[src/rtl/uart_rx_slave.sv]
// uart_rx_slave: UART receiver (8N1, fixed divisor) with an 8-entry receive FIFO
// behind a polled slave-bus register interface.
//   0x0 DATA   (R)  {24'b0, FIFO head}; a read of a non-empty FIFO pops it
//   0x4 STATUS (R)  {28'b0, perr, ferr, ovr, not_empty}; a read clears perr/ferr/ovr
//   0x8 CTRL   (W)  bit0 = 1 flushes the FIFO
// Optional feature macro: UART_RX_PARITY_EN (8E1 frames, PARITY state, STATUS bit3 perr).
// Without the macro, frames are 8N1 and STATUS bit3 reads 0.
module uart_rx_slave #(
    parameter int unsigned CLKS_PER_BIT = 868,
    parameter int unsigned FIFO_DEPTH   = 8,
    parameter int unsigned ADDR_W       = 4
) (
    input  logic              clk,
    input  logic              rst,
    input  logic              uart_rx,
    input  logic              bus_req,
    input  logic              bus_wen,
    input  logic [2:0]        bus_mode,
    input  logic [ADDR_W-1:0] bus_addr,
    input  logic [31:0]       bus_dat_i,
    output logic [31:0]       bus_dat_o,
    output logic              bus_ready,
    output logic              rx_irq
);

    localparam int unsigned PTR_W  = (FIFO_DEPTH > 1) ? $clog2(FIFO_DEPTH) : 1;
    localparam int unsigned CNT_W  = $clog2(CLKS_PER_BIT);
    localparam int unsigned WORD_W = ADDR_W - 2;

    localparam logic [CNT_W-1:0]  HALF_LAST = CNT_W'(CLKS_PER_BIT / 2 - 1);
    localparam logic [CNT_W-1:0]  BIT_LAST  = CNT_W'(CLKS_PER_BIT - 1);
    localparam logic [PTR_W:0]    FIFO_FULL = (PTR_W + 1)'(FIFO_DEPTH);
    localparam logic [WORD_W-1:0] W_DATA    = WORD_W'(0);
    localparam logic [WORD_W-1:0] W_STATUS  = WORD_W'(1);
    localparam logic [WORD_W-1:0] W_CTRL    = WORD_W'(2);

    typedef enum logic [2:0] {
        S_IDLE,
        S_START,
        S_DATA,
`ifdef UART_RX_PARITY_EN
        S_PARITY,
`endif
        S_STOP
    } state_t;

    // ------------------------------------------------------------------
    // Registers
    // ------------------------------------------------------------------
    logic              sync1_q, rx_s_q, prev_q;
    state_t            state_q, state_d;
    logic [CNT_W-1:0]  cnt_q, cnt_d;
    logic [2:0]        bit_q, bit_d;
    logic [7:0]        shift_q, shift_d;
`ifdef UART_RX_PARITY_EN
    logic              par_q, par_d;
    logic              perr_q, perr_d;
`endif

    logic [7:0]        mem_q [FIFO_DEPTH];
    logic [PTR_W-1:0]  wptr_q, wptr_d;
    logic [PTR_W-1:0]  rptr_q, rptr_d;
    logic [PTR_W:0]    count_q, count_d;
    logic              ovr_q, ovr_d;
    logic              ferr_q, ferr_d;
    logic              ready_q;
    logic [31:0]       dat_q, dat_d;

    // FSM event strobes
    logic              push_req;
    logic              set_ferr;
    logic              set_perr;

    // Bus / FIFO control
    logic              accept;
    logic              rd_acc;
    logic              wr_acc;
    logic [WORD_W-1:0] word;
    logic              not_empty;
    logic              full;
    logic              pop;
    logic              push_ok;
    logic              set_ovr;
    logic              flush;
    logic              clr_flags;
    logic [31:0]       status_word;

    logic              unused_bus;
    assign unused_bus = ^{bus_mode, bus_dat_i[31:1], bus_addr[1:0]};

    // Two-flop synchroniser plus a history flop for falling-edge detection
    always_ff @(posedge clk) begin
        if (rst) begin
            sync1_q <= 1'b1;
            rx_s_q  <= 1'b1;
            prev_q  <= 1'b1;
        end else begin
            sync1_q <= uart_rx;
            rx_s_q  <= sync1_q;
            prev_q  <= rx_s_q;
        end
    end

    // Receive FSM state, bit timer and shift register
    always_ff @(posedge clk) begin
        if (rst) begin
            state_q <= S_IDLE;
            cnt_q   <= '0;
            bit_q   <= '0;
            shift_q <= '0;
`ifdef UART_RX_PARITY_EN
            par_q   <= 1'b0;
`endif
        end else begin
            state_q <= state_d;
            cnt_q   <= cnt_d;
            bit_q   <= bit_d;
            shift_q <= shift_d;
`ifdef UART_RX_PARITY_EN
            par_q   <= par_d;
`endif
        end
    end

    // Receive FSM next state: mid-bit sampling relative to the start edge
    always_comb begin
        state_d  = state_q;
        cnt_d    = cnt_q + CNT_W'(1);
        bit_d    = bit_q;
        shift_d  = shift_q;
        push_req = 1'b0;
        set_ferr = 1'b0;
        set_perr = 1'b0;
`ifdef UART_RX_PARITY_EN
        par_d    = par_q;
`endif
        case (state_q)
            S_IDLE: begin
                cnt_d = '0;
                if (prev_q && !rx_s_q) begin
                    bit_d   = '0;
                    state_d = S_START;
                end
            end
            S_START: begin
                if (cnt_q == HALF_LAST) begin
                    cnt_d   = '0;
                    state_d = rx_s_q ? S_IDLE : S_DATA;
                end
            end
            S_DATA: begin
                if (cnt_q == BIT_LAST) begin
                    cnt_d   = '0;
                    shift_d = {rx_s_q, shift_q[7:1]};
                    bit_d   = bit_q + 3'd1;
                    if (bit_q == 3'd7) begin
`ifdef UART_RX_PARITY_EN
                        state_d = S_PARITY;
`else
                        state_d = S_STOP;
`endif
                    end
                end
            end
`ifdef UART_RX_PARITY_EN
            S_PARITY: begin
                if (cnt_q == BIT_LAST) begin
                    cnt_d   = '0;
                    par_d   = rx_s_q;
                    state_d = S_STOP;
                end
            end
`endif
            S_STOP: begin
                // Leave mid stop bit so the next start edge is never missed
                if (cnt_q == BIT_LAST) begin
                    cnt_d   = '0;
                    state_d = S_IDLE;
                    if (!rx_s_q) begin
                        set_ferr = 1'b1;
`ifdef UART_RX_PARITY_EN
                    end else if ((^shift_q) != par_q) begin
                        set_perr = 1'b1;
`endif
                    end else begin
                        push_req = 1'b1;
                    end
                end
            end
            default: state_d = S_IDLE;
        endcase
    end

    // Bus decode, FIFO control and read-data selection
    always_comb begin
        accept    = bus_req && !ready_q;
        rd_acc    = accept && !bus_wen;
        wr_acc    = accept && bus_wen;
        word      = bus_addr[ADDR_W-1:2];
        not_empty = (count_q != '0);
        full      = (count_q == FIFO_FULL);

        pop       = rd_acc && (word == W_DATA) && not_empty;
        flush     = wr_acc && (word == W_CTRL) && bus_dat_i[0];
        clr_flags = rd_acc && (word == W_STATUS);

        // A pop in the same cycle frees the slot a full FIFO needs
        push_ok   = push_req && (!full || pop) && !flush;
        set_ovr   = push_req && full && !pop && !flush;

        status_word = {28'b0, 1'b0, ferr_q, ovr_q, not_empty};
`ifdef UART_RX_PARITY_EN
        status_word[3] = perr_q;
`endif

        dat_d = '0;
        if (rd_acc) begin
            if (word == W_DATA) begin
                if (not_empty) begin
                    dat_d = {24'b0, mem_q[rptr_q]};
                end
            end else if (word == W_STATUS) begin
                dat_d = status_word;
            end
        end

        wptr_d  = wptr_q;
        rptr_d  = rptr_q;
        count_d = count_q;
        if (flush) begin
            wptr_d  = '0;
            rptr_d  = '0;
            count_d = '0;
        end else begin
            if (push_ok) begin
                wptr_d = wptr_q + PTR_W'(1);
            end
            if (pop) begin
                rptr_d = rptr_q + PTR_W'(1);
            end
            case ({push_ok, pop})
                2'b10:   count_d = count_q + (PTR_W + 1)'(1);
                2'b01:   count_d = count_q - (PTR_W + 1)'(1);
                default: count_d = count_q;
            endcase
        end

        // Sticky flags: a new event in the clearing cycle wins
        ovr_d  = (ovr_q  && !clr_flags) || set_ovr;
        ferr_d = (ferr_q && !clr_flags) || set_ferr;
`ifdef UART_RX_PARITY_EN
        perr_d = (perr_q && !clr_flags) || set_perr;
`endif
    end

    // FIFO storage; contents need no reset since count gates every read
    always_ff @(posedge clk) begin
        if (push_ok) begin
            mem_q[wptr_q] <= shift_q;
        end
    end

    // FIFO pointers, sticky flags and bus response registers
    always_ff @(posedge clk) begin
        if (rst) begin
            wptr_q  <= '0;
            rptr_q  <= '0;
            count_q <= '0;
            ovr_q   <= 1'b0;
            ferr_q  <= 1'b0;
`ifdef UART_RX_PARITY_EN
            perr_q  <= 1'b0;
`endif
            ready_q <= 1'b0;
            dat_q   <= '0;
        end else begin
            wptr_q  <= wptr_d;
            rptr_q  <= rptr_d;
            count_q <= count_d;
            ovr_q   <= ovr_d;
            ferr_q  <= ferr_d;
`ifdef UART_RX_PARITY_EN
            perr_q  <= perr_d;
`endif
            ready_q <= accept;
            dat_q   <= dat_d;
        end
    end

    assign bus_ready = ready_q;
    assign bus_dat_o = dat_q;
    assign rx_irq    = (count_q != '0);

endmodule

[config.mk]
export PLATFORM = asap7
export DESIGN_NAME = uart_rx_slave
export DESIGN_NICKNAME = d
export VERILOG_FILES = /design/src/rtl/uart_rx_slave.sv
export SDC_FILE = /design/constraint.sdc
export NUM_CORES = 1
export LEC_CHECK = 0
export BUFFER_PORTS_ARGS = -buffer_cell BUFx3_ASAP7_75t_R
export CAP_MARGIN = 10
export CORE_MARGIN = 1
export CORE_UTILIZATION = 55
export CORNER = WC
export DETAILED_ROUTE_END_ITERATION = 6
export PLACE_DENSITY = 0.78
export SYNTH_ARGS = -nofsm -noshare
export SYNTH_HDL_FRONTEND = slang
export SYNTH_SLANG_ARGS = --single-unit
[constraint.sdc]
# times in ps, capacitances in fF
create_clock -name clk -period 1550 [get_ports clk]
set_input_delay 310 -clock clk [delete_from_list [all_inputs] [get_ports clk]]
set_output_delay 310 -clock clk [all_outputs]
set_load 2 [all_outputs]
# Word level (Yosys, flattened, before mapping)
# Memory sizes are Yosys's and may differ from the RTL's. A register that Yosys moved wholly into a read port is not among the register bits.
# Index checks and enable logic that the tools add are counted.
op_classes:
  n_addsub: 6
  multipliers: 0
  div_mod_pow: 0
  magnitude_cmp: 0
  eq_ne: 16
  shift: 0
  muxes: 27
  bitwise_logic: 1
  n_reduce_logical: 37
op_table:
  columns: ["operator", "n"]
  rows:
  - ["2-to-1 mux 32 bit", 1]
  - ["2-to-1 mux 3 bit", 10]
  - ["one-hot mux 10 bit (3 select lines)", 1]
  - ["2-to-1 mux 10 bit", 2]
  - ["logical AND 1 bit", 16]
  - ["one-hot mux 3 bit (4 select lines)", 1]
  - ["adder 10 x 1 -> 10 bit (second input constant)", 1]
  - ["equality test 10 bit (second input constant)", 1]
  - ["equality test 10 x 9 -> 1 bit (second input constant)", 1]
  - ["inequality test 2 bit (second input constant)", 5]
  - ["adder 3 x 1 -> 3 bit (second input constant)", 3]
  - ["2-to-1 mux 1 bit", 8]
  - ["2-to-1 mux 8 bit", 1]
  - ["one-hot mux 4 bit (2 select lines)", 1]
  - ["zero test 1 bit", 7]
  - ["equality test 3 x 2 -> 1 bit (second input constant)", 2]
  - ["one-hot mux 3 bit (2 select lines)", 1]
  - ["OR reduction 2 bit", 3]
  - ["AND reduction 5 bit", 1]
  - ["adder 4 x 1 -> 4 bit (second input constant)", 1]
  - ["equality test 2 x 1 -> 1 bit (second input constant)", 2]
  - ["equality test 2 bit (second input constant)", 2]
  - ["equality test 4 bit (second input constant)", 1]
  - ["nonzero test 2 bit", 2]
  - ["11 further kinds", 13]
word_totals:
  reg_bits: 72
  latch_bits: 0
  ram_bits: 64
  mem_bits_ro: 0
  n_memories: 1
mem_list:
  columns: ["name", "words", "width", "read_ports", "rd_clocked_by_memory_dff", "wr", "line_no", "text"]
  rows:
  - ["mem_q", 8, 8, 1, 1, 1, "60", "logic [7:0] mem_q [FIFO_DEPTH];"]

# Depth between registers and ports, before layout
# Gate-level depths: netlist of run 1.
depth:
  depth_word: 10
  depth_mapped: 11
  ltp_nobuf: 10

# Least setup slack after synthesis of run 1
# OpenSTA, ideal clock, no wires.
synth_path:
  path_type: "input-to-reg"
  startpoint: "input bus_addr[3]"
  endpoint: "memory mem_q[0][6]"
  setup_time_ps: 28.6
  arrival_ps: 714.1
  path_slack_ps: 807.3
  cell_stages: 9
  path_buffers: 4
  cell_sequence: "BUFx2 > OR5x1 > BUFx2 > AND2x2 > OR4x1 > BUFx2 > BUFx2 > NAND2x1 > OA21x2"
synth_between:
  elab_chain_cells: 8
  elab_cells_between_ends: 12
  classes_between: "eq/ne (1); mux (2); reduce/logical (9)"
synth_lines:
  columns: ["item", "line_no", "text"]
  rows:
  - ["start: declaration", "19", "input logic [ADDR_W-1:0] bus_addr,"]
  - ["zero test 2 bit", "203", "pop = rd_acc && (word == W_DATA) && not_empty;"]
  - ["logical AND 1 bit (2 in series)", "203", null]
  - ["logical OR 1 bit", "208", "push_ok = push_req && (!full || pop) && !flush;"]
  - ["logical AND 1 bit", "208", null]
  - ["logical AND 1 bit *", "208", null]
  - ["2-to-1 mux 1 bit *", "258", "if (push_ok) begin"]
  - ["2-to-1 mux 1 bit (implied by the code) *", "259", "mem_q[wptr_q] <= shift_q;"]
  - ["end: declaration", "60", null]
# Mark *: on every way between the ends. The rest lies on a longest branch, timed or not.

# Final worst setup path of run 1
layout_path:
  startpoint: "input bus_req"
  endpoint: "memory mem_q[2][5]"
layout_between:
  elab_chain_cells: 9
  elab_cells_between_ends: 13
  classes_between: "mux (2); reduce/logical (11)"
layout_lines:
  columns: ["item", "line_no", "text"]
  rows:
  - ["start: declaration", "16", "input logic bus_req,"]
  - ["logical AND 1 bit *", "196", "accept = bus_req && !ready_q;"]
  - ["logical AND 1 bit", "197", "rd_acc = accept && !bus_wen;"]
  - ["logical AND 1 bit (2 in series)", "203", null]
  - ["logical OR 1 bit", "208", null]
  - ["logical AND 1 bit", "208", null]
  - ["logical AND 1 bit *", "208", null]
  - ["2-to-1 mux 1 bit *", "258", null]
  - ["2-to-1 mux 1 bit (implied by the code) *", "259", null]
# Marks and branches as above.

==> metrics, run 1 <==
simple-gate portion of the synthesized area=0.269; Hold Crit Start=sync1_q; number of max-slew violations in the final report=0; number of flip-flops and latches in the synthesized netlist=114; arrival time reported for the critical path endpoint=777 ps; cell-internal power=0.000133 W; final weighted congestion in routability-driven placement=0.528; Antenna Nets Post-Route=0; post-layout worst setup margin=863 ps; GRT Residual Overflow=0; DIE AREA=197 µm²; minimum setup slack after placement=746 ps; number of input and output port buffers inserted=17; actual transition at the worst max-transition pin=278 ps; commonest non-fill, non-tap cell in the layout=DFFHQNx1; min-delay worst type=reg -> reg; TNS Setup=0 ps; M3 wire len=632 µm; part of the power in combinational logic=0.029; Switch Pwr=0.0000313 W; total core area=142 µm²; total track usage=0.0843; utilization of the core after routing=0.599; H-tree levels=4; largest net degree at the start of global routing=60; Synth Area per Inst=0.126 µm²; number of hold-slack violations in the final timing report=0; Syn. warnings=1; family of cells with the greatest summed delay on the critical path=simple AND/OR/NAND/NOR gates; detailed placer's ending HPWL=899 µm; worst skew pair latency=122 ps; Leak=1230 nW; endpoint class of the critical path=flip-flop; Inserted Diodes=0; launching instance or port of the critical path=bus_req; adder-cell share of the synthesized area=0.00257; Total Nets Final=670; drt drc=0; TritonCTS clock tree=done; die boundary height=14.0 µm; unique cell type count in the Yosys netlist=33; share of the clock period used by the worst path after layout=0.443; total of max-cap violations=0; xor/xnor cell area share of the yosys netlist=0.0161; total setup violations reported at the end of the flow=0; iteration-0 DRC count of the detailed router=118; result of the run=complete, no violations; clock tree sinks=114; M2 Wirelength=527 µm; slowest stage delay, CP=159 ps; dominant combinational cell family by area after synthesis=simple AND/OR/NAND/NOR gates; aggregate routed wire length=1310 µm; PostCTS Resize Cnt=0; post-DR vias/cell=6.99; clock buffer count from CTS=17; synthesis-to-finish area growth=7.27%; cts hold-fix bufs=0; 1st-pass router iterations=4; commonest non-fill, non-tap cells in the layout=DFFHQNx1, NAND2x1, INVx1, OA21x2, OA211x2; Clock transition at path regs=20 ps; count of vias placed by the detailed router=5,075; clock root buffer=BUFx4; critical path required time=1640 ps; RSZ-0062 raised after global routing=no; M4 routed wirelength=110 µm; clock buffer depth=2; highest net fanout along the worst path=16; launching point of the worst reg2reg path=cnt_q[0]; standard cell with the maximum stage delay on the critical path=OR5x1; fin crit period=687 ps; num ports=78; wire length of the first global-routing pass=2140 µm; share of post-route cells with drive strength above 1=0.313; f_max=1450 MHz; number of filler instances in the final layout=737; worst hold slack across all endpoints=62.3 ps; worst-path cell chain=BUFx3 -> NAND2x1 -> OR5x1 -> AND2x2 -> OR5x1 -> NAND2x1 -> OA21x2; post-synthesis sequential area ratio=0.418; total buffers and inverters traversed by the critical path=1; buffers inserted during post-CTS setup optimization=0; compound-cell area share of the yosys netlist=0.184; Power Density=1940 nW/µm²; Post-Synthesis Cell Area=79.6 µm²; Max-slew headroom=0.132; Setup Skew=7.96 ps; register share of total power=0.424; number of standard-cell rows in the floorplan=44; Horiz. Die Dim=14.0 µm; post-DR wirelength/cell=1.81 µm; Clk network pwr share=0.547; number of global-route vias before repair=4,730; starting density of the core=0.559; worst vdd ir=0.594 mV; fraction of power spent switching nets=0.189; category of the worst setup path launch point=primary input; Mapped Cells=634; worst setup path class=in -> reg
==> final timing paths <==
check	depth (start not counted)	end	slack [ps]
max reg2reg	6	mem_q[1][5]	934
max	7	mem_q[2][5]	863
min reg2reg	1	rx_s_q	62
min	1	rx_s_q	62
==> synthesized netlist by cell type <==
master	n	area (µm²)
AND2x2	27	2.36
OA22x2	1	0.146
AOI211x1	3	0.525
DFFHQNx1	114	33.2
OR2x2	6	0.525
XOR2x2	3	0.481
BUFx6f	2	0.292
BUFx3	10	0.875
OA21x2	64	6.53
AO21x1	7	0.612
OAI21x1	3	0.350
AOI21x1	11	1.28
OR4x1	8	0.816
BUFx2	55	4.01
INVx1	76	3.32
XNOR2x2	5	0.802
NAND3x1	1	0.160
NOR2x1	9	0.787
NOR3x1	2	0.321
AO33x2	2	0.292
AO31x2	1	0.233
OR5x1	8	0.933
FAx1	1	0.204
AND3x1	22	1.92
OA211x2	39	4.55
OAI22x1	1	0.146
OR3x1	27	2.36
TIELOx1	1	0.0437
AND4x1	9	0.919
BUFx12f	1	0.262
AND5x1	5	0.583
OR4x2	2	0.233
NAND2x1	108	9.45
==> routing by layer <==
layer,GRT usage,part of all wire
M7,0,0
M6,0,0
M5,0.0293,0.031
M4,0.0266,0.084
M3,0.165,0.48
M2,0.190,0.40
==> layout make-up <==
class | instances | area [µm²] | share of cell area
timing repair buffer | 17 | 1.49 | 0.0174
inverter | 76 | 3.32 | 0.0389
sequential | 114 | 33.3 | 0.390
multi-input combinational | 375 | 37.5 | 0.440
tap | 88 | 2.57 | 0.0301
clock buffer | 30 | 5.96 | 0.0699
tie | 24 | 1.05 | 0.0123
clock inverter | 2 | 0.175 | 0.00205
==> sequential cells by signal (all words and copies together) (netlist names), 2 cells and up, named ones only <==
name / flops
mem_q: 64
count_q: 4
state_q: 2
wptr_q: 3
cnt_q: 10
shift_q: 8
bus_dat_o: 8
bit_q: 3
rptr_q: 3
==> per-stage QoR <==
step | cell area [µm²] | total power [W] | instances
floorplan | 80.6 | 0.0000776 | 657
global placement | 79.2 | 0.0000771 | 694
detailed placement | 79.2 | 0.0000772 | 694
CTS | 85.4 | 0.000166 | 726
global route | 85.4 | 0.000169 | 726
finish | 85.4 | 0.000166 | 726
==> power by group through the flow <==
| stage | Clock [W] | Sequential, W | Combinational (W) |
|---|---|---|---|
| 2_1_floorplan | 0 | 0.0000720 | 0.00000564 |
| 3_3_place_gp | 0 | 0.0000725 | 0.00000466 |
| 3_5_place_dp | 0 | 0.0000725 | 0.00000474 |
| 4_1_cts | 0.0000913 | 0.0000703 | 0.00000475 |
| 5_1_grt | 0.0000934 | 0.0000703 | 0.00000502 |
| 6_report | 0.0000906 | 0.0000703 | 0.00000477 |
==> cell families (layout without fill, tap and decap cells) <==
family                     Yosys count  after routing
and+or+nand+nor                    234            234
adders and majority gates            1              1
DFF                                114            114
other                                1             24
AOI/OAI and AO/OA                  132            132
buffers and inverters              144            125
xor gates and xnor gates             8              8
Note: power is estimated with default switching activity, not from simulation.
==> inputs of run 2 (changes only) <==
--- a/config.mk
+++ b/config.mk
@@ -5,13 +5,14 @@
 export SDC_FILE = /design/constraint.sdc
 export NUM_CORES = 1
 export LEC_CHECK = 0
+export ABC_AREA = 1
 export BUFFER_PORTS_ARGS = -buffer_cell BUFx3_ASAP7_75t_R
 export CAP_MARGIN = 10
 export CORE_MARGIN = 1
 export CORE_UTILIZATION = 55
 export CORNER = WC
 export DETAILED_ROUTE_END_ITERATION = 6
-export PLACE_DENSITY = 0.78
+export PLACE_DENSITY = 0.77
 export SYNTH_ARGS = -nofsm -noshare
 export SYNTH_HDL_FRONTEND = slang
 export SYNTH_SLANG_ARGS = --single-unit
==> constraint.sdc (replaced) <==
# times in ps, capacitances in fF
create_clock -name clk -period 720 [get_ports clk]
set_input_delay 144 -clock clk [delete_from_list [all_inputs] [get_ports clk]]
set_output_delay 144 -clock clk [all_outputs]
set_load 2 [all_outputs]
==> run 2 against run 1 <==
  * Non-clock buffer count is 5 higher
  * First-iteration DRC count is 19% higher
  * Clock skew is 0.53 ps lower
  * Largest power group unchanged
==> metrics, run 2 <==
commonest non-fill, non-tap cell in the layout=AO21x1 (was DFFHQNx1); M4 routed wirelength=107 µm (was 110 µm); worst skew pair latency=122 ps (about the same); cell with the most instances on the worst path=OAI21x1; detailed placer's ending HPWL=1020 µm (was 899 µm); Primary FF master, synth=DFFHQNx1 (unchanged); PostCTS Resize Cnt=0 (unchanged); synthesis-to-finish area growth=8.25% (was 7.27%); min-delay worst type=in -> reg (was reg -> reg); starting density of the core=0.561 (was 0.559); slowest stage delay, CP=104 ps (was 159 ps); number of input and output port buffers inserted=17 (unchanged); 1st-pass router iterations=4 (unchanged); cts hold-fix bufs=0 (unchanged); category of the worst setup path launch point=flip-flop (was primary input); Synth Area per Inst=0.122 µm² (was 0.126 µm²); aggregate routed wire length=1450 µm (was 1310 µm); total of max-cap violations=0 (unchanged); H-tree levels=4 (unchanged); area of placed instances=84.4 µm² (was 79.2 µm²); number of max-slew violations in the final report=0 (unchanged); count of vias placed by the detailed router=5,367 (was 5,075); endpoint class of the critical path=flip-flop (unchanged); number of standard-cell rows in the floorplan=45 (was 44); Antenna Nets Post-Route=0 (unchanged); async set-reset flop share out of synthesis=0 (unchanged); Syn. warnings=1 (unchanged); highest net fanout along the worst path=18 (was 16); arrival time reported for the critical path endpoint=655 ps (was 777 ps); Max-slew headroom=0.175 (was 0.132); area fraction of the dominant cell type after synthesis=0.396 (was 0.418); TNS Setup=0 ps (unchanged); share of post-route cells with drive strength above 1=0.146 (was 0.313); Post-Synthesis Cell Area=83.9 µm² (was 79.6 µm²); share of the clock period used by the worst path after layout=0.773; unique cell type count in the Yosys netlist=32 (was 33); post-DR wirelength/cell=1.84 µm (was 1.81 µm); Power Density=4160 nW/µm² (was 1940 nW/µm²); actual transition at the worst max-transition pin=264 ps (was 278 ps); flip-flop count of the largest register, all copies and words added=64 (unchanged); number of flip-flops and latches in the synthesized netlist=114 (unchanged); Inserted Diodes=0 (unchanged); M2 Wirelength=565 µm (was 527 µm); result of the run=complete, no violations (unchanged); TritonCTS clock tree=done (unchanged); wire length of the first global-routing pass=2400 µm (was 2140 µm); number of hold-slack violations in the final timing report=0 (unchanged); post-DR vias/cell=6.79 (was 6.99); most frequent cells after synthesis=AO21x1, DFFHQNx1, INVx1, NAND2x1, OAI21x1 (was DFFHQNx1, NAND2x1, INVx1, OA21x2, BUFx2); Setup Skew=7.43 ps (was 7.96 ps); num ports=78 (unchanged); post-synthesis sequential area ratio=0.396 (was 0.418); clock root buffer=BUFx4 (unchanged); launching instance or port of the critical path=count_q[0] (was bus_req); total core area=150 µm² (was 142 µm²); buffers inserted during post-CTS setup optimization=0 (unchanged); total track usage=0.0896 (was 0.0843); clock buffer count from CTS=17 (unchanged); register with the highest flop count=mem_q (unchanged); Mapped Cells=688 (was 634); critical path required time=819 ps (was 1640 ps); worst-path cell chain=NAND2x2 -> OAI21x1 -> OAI21x1 -> NAND3x2 -> NOR2x2 -> INVx1 -> OR3x1 -> NAND2x1 (was BUFx3 -> NAND2x1 -> OR5x1 -> AND2x2 -> OR5x1 -> NAND2x1 -> OA21x2); total power of the final layout=0.000378 W (was 0.000166 W); standard cell with the maximum stage delay on the critical path=DFFHQNx1 (was OR5x1); GRT Residual Overflow=0 (unchanged); Clock transition at path regs=21 ps (was 20 ps); dominant cell by count in the synthesized netlist=AO21x1 (was DFFHQNx1); leading registers by flop count=mem_q: 64 flops, cnt_q: 10 flops (unchanged); largest net degree at the start of global routing=30 (was 60); commonest non-fill, non-tap cells in the layout=AO21x1, DFFHQNx1, INVx1, NAND2x1, OAI21x1 (was DFFHQNx1, NAND2x1, INVx1, OA21x2, OA211x2); utilization of the core after routing=0.607 (was 0.599); M3 wire len=742 µm (was 632 µm); cell area after layout=90.8 µm² (was 85.4 µm²); total setup violations reported at the end of the flow=0 (unchanged); RSZ-0062 raised after global routing=no (unchanged); fin crit period=556 ps; Total Nets Final=734 (was 670); clock tree sinks=114 (unchanged); worst vdd ir=1.62 mV (was 0.594 mV); die boundary height=14.4 µm (was 14.0 µm); Horiz. Die Dim=14.4 µm (was 14.0 µm); Hold Crit Start=rst (was sync1_q); DIE AREA=206 µm² (was 197 µm²); biggest area contributors in the synthesized netlist=DFFHQNx1, AO21x1, OAI21x1 (was DFFHQNx1, NAND2x1, OA21x2); drt drc=0 (unchanged); launching point of the worst reg2reg path=count_q[0] (was cnt_q[0]); clock buffer depth=2 (unchanged); worst setup path class=reg -> reg (was in -> reg); f_max=1800 MHz; top cell type by total area after synthesis=DFFHQNx1 (unchanged); iteration-0 DRC count of the detailed router=140 (was 118); number of global-route vias before repair=5,226 (was 4,730); Leak=1190 nW (was 1230 nW); final weighted congestion in routability-driven placement=0.534 (was 0.528)
==> run 2: cell count changes after synthesis, moves of 20 or more <==
cell     delta
AND2x2     -20
AO21x1    +111
NAND2x1    -37
NOR2x1     +32
OA211x2    -38
OA21x2     -43
OAI21x1    +58
==> run 2: where the power goes <==
| part | internal [W] | switching [W] | total (W) |
|---|---|---|---|
| Combinational | 0.00000755 | 0.0000118 | 0.0000201 |
| Sequential | 0.000151 | 0.00000192 | 0.000153 |
| Clock | 0.000145 | 0.0000602 | 0.000205 |
==> run 2: worst max-delay path, delay by kind of cell (launching register included) <==
kind	cells	cell delay, ps
simple gates	5	240
flops	1	104
buf+inv	1	72
compound gates	2	110
==> run 2: kinds of logic after synthesis <==
logic type               after synthesis  share of synthesized area
AO/OA/AOI/OAI                        222                      0.265
XOR/XNOR                               8                     0.0153
adder cells (fa/ha/maj)                1                    0.00243
buffers and inverters                153                      0.108
flip-flops                           114                      0.396
other                                  1                   0.000521
AND/OR/NAND/NOR                      189                      0.213
==> run 2: metrics by stage <==
stage	hold slack [ps]	worst slack [ps]	cells
2_1_floorplan	67.4	197	711
3_3_place_gp	68.1	127	760
3_5_place_dp	68.5	118	760
4_1_cts	52.2	167	791
5_1_grt	47.0	142	791
6_report	54.4	164	791
==> run 2: final timing paths <==
| path | end | slack [ps] | cells after the start |
|---|---|---|---|
| max reg2reg | mem_q[4][3] | 164 | 8 |
| min reg2reg | rx_s_q | 69 | 1 |
| max | mem_q[4][3] | 164 | 8 |
| min | state_q[1] | 54 | 2 |
==> run 2: final cells by class <==
class | count | area, µm²
clock buffer | 29 | 6.31
clock inverter | 2 | 0.146
fill | 753 | 58.7
inverter | 90 | 4.02
multi-input combinational | 420 | 41.6
sequential | 114 | 33.2
tap | 90 | 2.62
tie | 24 | 1.05
timing repair buffer | 22 | 1.85
==> run 2: metal layers <==
metal | share of wire | up-vias | track usage
M7 | 0 | - | 0
M5 | 0.026 | 0 | 0.0278
M6 | 0 | 0 | 0
M2 | 0.39 | 2876 | 0.196
M3 | 0.51 | 251 | 0.185
M4 | 0.074 | 50 | 0.0263
M1 | - | 2190 | -
==> inputs of run 3 (changes only) <==
==> constraint.sdc (replaced) <==
# times in ps, capacitances in fF
create_clock -name clk -period 575 [get_ports clk]
set_input_delay 115 -clock clk [delete_from_list [all_inputs] [get_ports clk]]
set_output_delay 115 -clock clk [all_outputs]
set_load 2 [all_outputs]
==> run 3 against run 2 <==
  * Critical path depth rose by 1
  * Power grew 9.4%
  * Clock skew up 1.4 ps
  * Register-to-register slack worse by 130 ps
  * Non-clock buffer count grew 8
  * Global-route usage decreased by 0.074 points
  * Flip-flop and latch count did not move
  * Count of clock-buffer cells in the layout fell by 3
  * Via count is 2.7% higher
  * Die area stayed put
  * Critical path type unchanged
==> metrics, run 3 (same netlist as run 2, synthesis figures left out) <==
register share of total power=0.462 (was 0.404); worst hold path depth=2 (unchanged); count of vias placed by the detailed router=5,511 (was 5,367); Switch Pwr=0.0000890 W (was 0.0000739 W); num ports=78 (unchanged); part of the power in combinational logic=0.061 (was 0.053); post-layout worst setup margin=37.5 ps (was 164 ps); leading registers by flop count=mem_q: 64 flops, cnt_q: 10 flops (unchanged); fraction of power spent switching nets=0.215 (was 0.195); total power of the final layout=0.000414 W (was 0.000378 W); total of max-cap violations=0 (unchanged); register with the highest flop count=mem_q (unchanged); Hold Crit Endpoint=state_q[1] (unchanged); clock tree sinks=114 (unchanged); Clk network pwr share=0.477 (was 0.543); total setup violations reported at the end of the flow=0 (unchanged); Antenna Nets Post-Route=0 (unchanged); footprint of the flip-flops and latches=33.2 µm² (unchanged); iteration-0 DRC count of the detailed router=140 (unchanged); share of the clock period used by the worst path after layout=0.935 (was 0.773); launching point of the worst reg2reg path=count_q[0] (unchanged); number of standard-cell rows in the floorplan=45 (unchanged); Power Density=4610 nW/µm² (was 4160 nW/µm²); clock root buffer=BUFx4 (unchanged); post-DR wirelength/cell=1.81 µm (was 1.84 µm); logic depth of the worst register-to-register path=9 (was 8); Leak=1170 nW (was 1190 nW); detailed placer's ending HPWL=1010 µm (was 1020 µm); wire length of the first global-routing pass=2380 µm (was 2400 µm); clock buffer depth=2 (unchanged); arrival time reported for the critical path endpoint=632 ps (was 655 ps); TritonCTS clock tree=done (unchanged); number of global-route vias before repair=5,152 (was 5,226); DIE AREA=206 µm² (unchanged); commonest non-fill, non-tap cell in the layout=AO21x1 (unchanged); cts hold-fix bufs=0 (unchanged); endpoint class of the critical path=flip-flop (unchanged); number of filler instances in the final layout=760 (was 753); setup slack of the most critical reg-to-reg path=38 ps (was 164 ps); category of the worst setup path launch point=flip-flop (unchanged); die boundary height=14.4 µm (unchanged); TNS Setup=0 ps (unchanged); min-delay worst type=in -> reg (unchanged); worst setup path class=reg -> reg (unchanged); result of the run=complete, no violations (unchanged); worst-path cell chain=NAND2x2 -> OAI21x1 -> NOR2x1 -> INVx2 -> AOI21x1 -> FAx1 -> XOR2x2 -> OAI21x1 -> AOI21x1 (was NAND2x2 -> OAI21x1 -> OAI21x1 -> NAND3x2 -> NOR2x2 -> INVx1 -> OR3x1 -> NAND2x1); RSZ-0062 raised after global routing=no (unchanged); aggregate routed wire length=1440 µm (was 1450 µm); utilization of the core after routing=0.600 (was 0.607); commonest non-fill, non-tap cells in the layout=AO21x1, DFFHQNx1, INVx1, NAND2x1, OAI21x1 (unchanged); multi-input logic area=41.6 µm² (unchanged); slowest stage delay, CP=106 ps (was 104 ps); actual transition at the worst max-transition pin=228 ps (was 264 ps); share of post-route cells with drive strength above 1=0.153 (was 0.146); PostCTS Resize Cnt=0 (unchanged); GRT Residual Overflow=0 (unchanged); number of max-slew violations in the final report=0 (unchanged); standard cell with the maximum stage delay on the critical path=DFFHQNx1 (unchanged); fin crit period=537 ps (was 556 ps); Hold Crit Start=rst (unchanged); clock buffer count from CTS=17 (unchanged); family of cells with the greatest summed delay on the critical path=compound AO/OA/AOI/OAI gates (was simple AND/OR/NAND/NOR gates); buffers inserted during post-CTS setup optimization=0 (unchanged); DP Cell Count=768 (was 760); worst flop-to-flop path endpoint=count_q[2] (was mem_q[4][3]); total buffers and inverters traversed by the critical path=1 (unchanged); H-tree levels=4 (unchanged); synthesis-to-finish area growth=7.00% (was 8.25%); number of input and output port buffers inserted=17 (unchanged); worst vdd ir=1.54 mV (was 1.62 mV); starting density of the core=0.561 (unchanged); Inserted Diodes=0 (unchanged); worst skew pair latency=123 ps (was 122 ps); Max-slew headroom=0.287 (was 0.175); cell-internal power=0.000324 W (was 0.000303 W); largest net degree at the start of global routing=30 (unchanged); post-DR vias/cell=6.91 (was 6.79); Finished Layout Cells=797 (was 791); total track usage=0.0888 (was 0.0896); minimum setup slack after placement=33.6 ps (was 118 ps); number of hold-slack violations in the final timing report=0 (unchanged); final weighted congestion in routability-driven placement=0.542 (was 0.534); 1st-pass router iterations=4 (unchanged); critical path required time=670 ps (was 819 ps); Horiz. Die Dim=14.4 µm (unchanged); flip-flop count of the largest register, all copies and words added=64 (unchanged); highest net fanout along the worst path=6 (was 18); f_max=1860 MHz (was 1800 MHz); Clock transition at path regs=20 ps (was 21 ps); total core area=150 µm² (unchanged); drt drc=0 (unchanged); Total Nets Final=742 (was 734); Setup Skew=8.88 ps (was 7.43 ps)
==> run 3: cell count changes in the layout (fill, tap and decap cells not counted), sizes merged <==
cell	previous run	this run
INV	92	93
BUF	51	56
==> run 3: final cells by class <==
class                   count  area share
clock buffers              26      0.0507
clock inverters             3     0.00244
inverters                  90      0.0448
multi-input cells         420       0.463
flip-flops and latches    114       0.370
well taps                  90      0.0292
tie cells                  24      0.0117
repair buffers             30      0.0278
==> run 3: worst max path at each step <==
stage / start / end / slack [ps] / cells past startpoint
2_1_floorplan: bus_req / count_q[2] / 81 / 9
3_3_place_gp: bus_req / count_q[2] / 39 / 10
3_5_place_dp: bus_addr[3] / count_q[2] / 34 / 10
4_1_cts: count_q[0] / count_q[2] / 47 / 9
5_1_grt: count_q[0] / count_q[2] / 22 / 9
6_report: count_q[0] / count_q[2] / 38 / 9
==> run 3: power by group through the flow <==
stage / sequential (W) / combinational, W / clock, W
4_1_cts: 0.000191 / 0.0000250 / 0.000199
2_1_floorplan: 0.000197 / 0.0000243 / 0
6_report: 0.000191 / 0.0000251 / 0.000198
3_5_place_dp: 0.000197 / 0.0000249 / 0
5_1_grt: 0.000191 / 0.0000264 / 0.000206
3_3_place_gp: 0.000197 / 0.0000246 / 0
==> run 3: metrics by stage <==
step	instance area, µm²	hold WS [ps]
floorplan	84.9	67.4
global placement	85.0	67.6
detailed placement	85.0	68.6
CTS	89.8	22.7
global route	89.8	18.7
finish	89.8	26.3
==> run 3: routing by layer <==
metal,wire (µm),GRT usage,vias to the layer above,part of all wire
M5,39,0.0313,0,0.027
M1,-,-,2203,-
M2,548,0.193,2952,0.38
M7,0,0,-,0
M3,730,0.183,307,0.51
M4,123,0.0240,49,0.085
M6,0,0,0,0
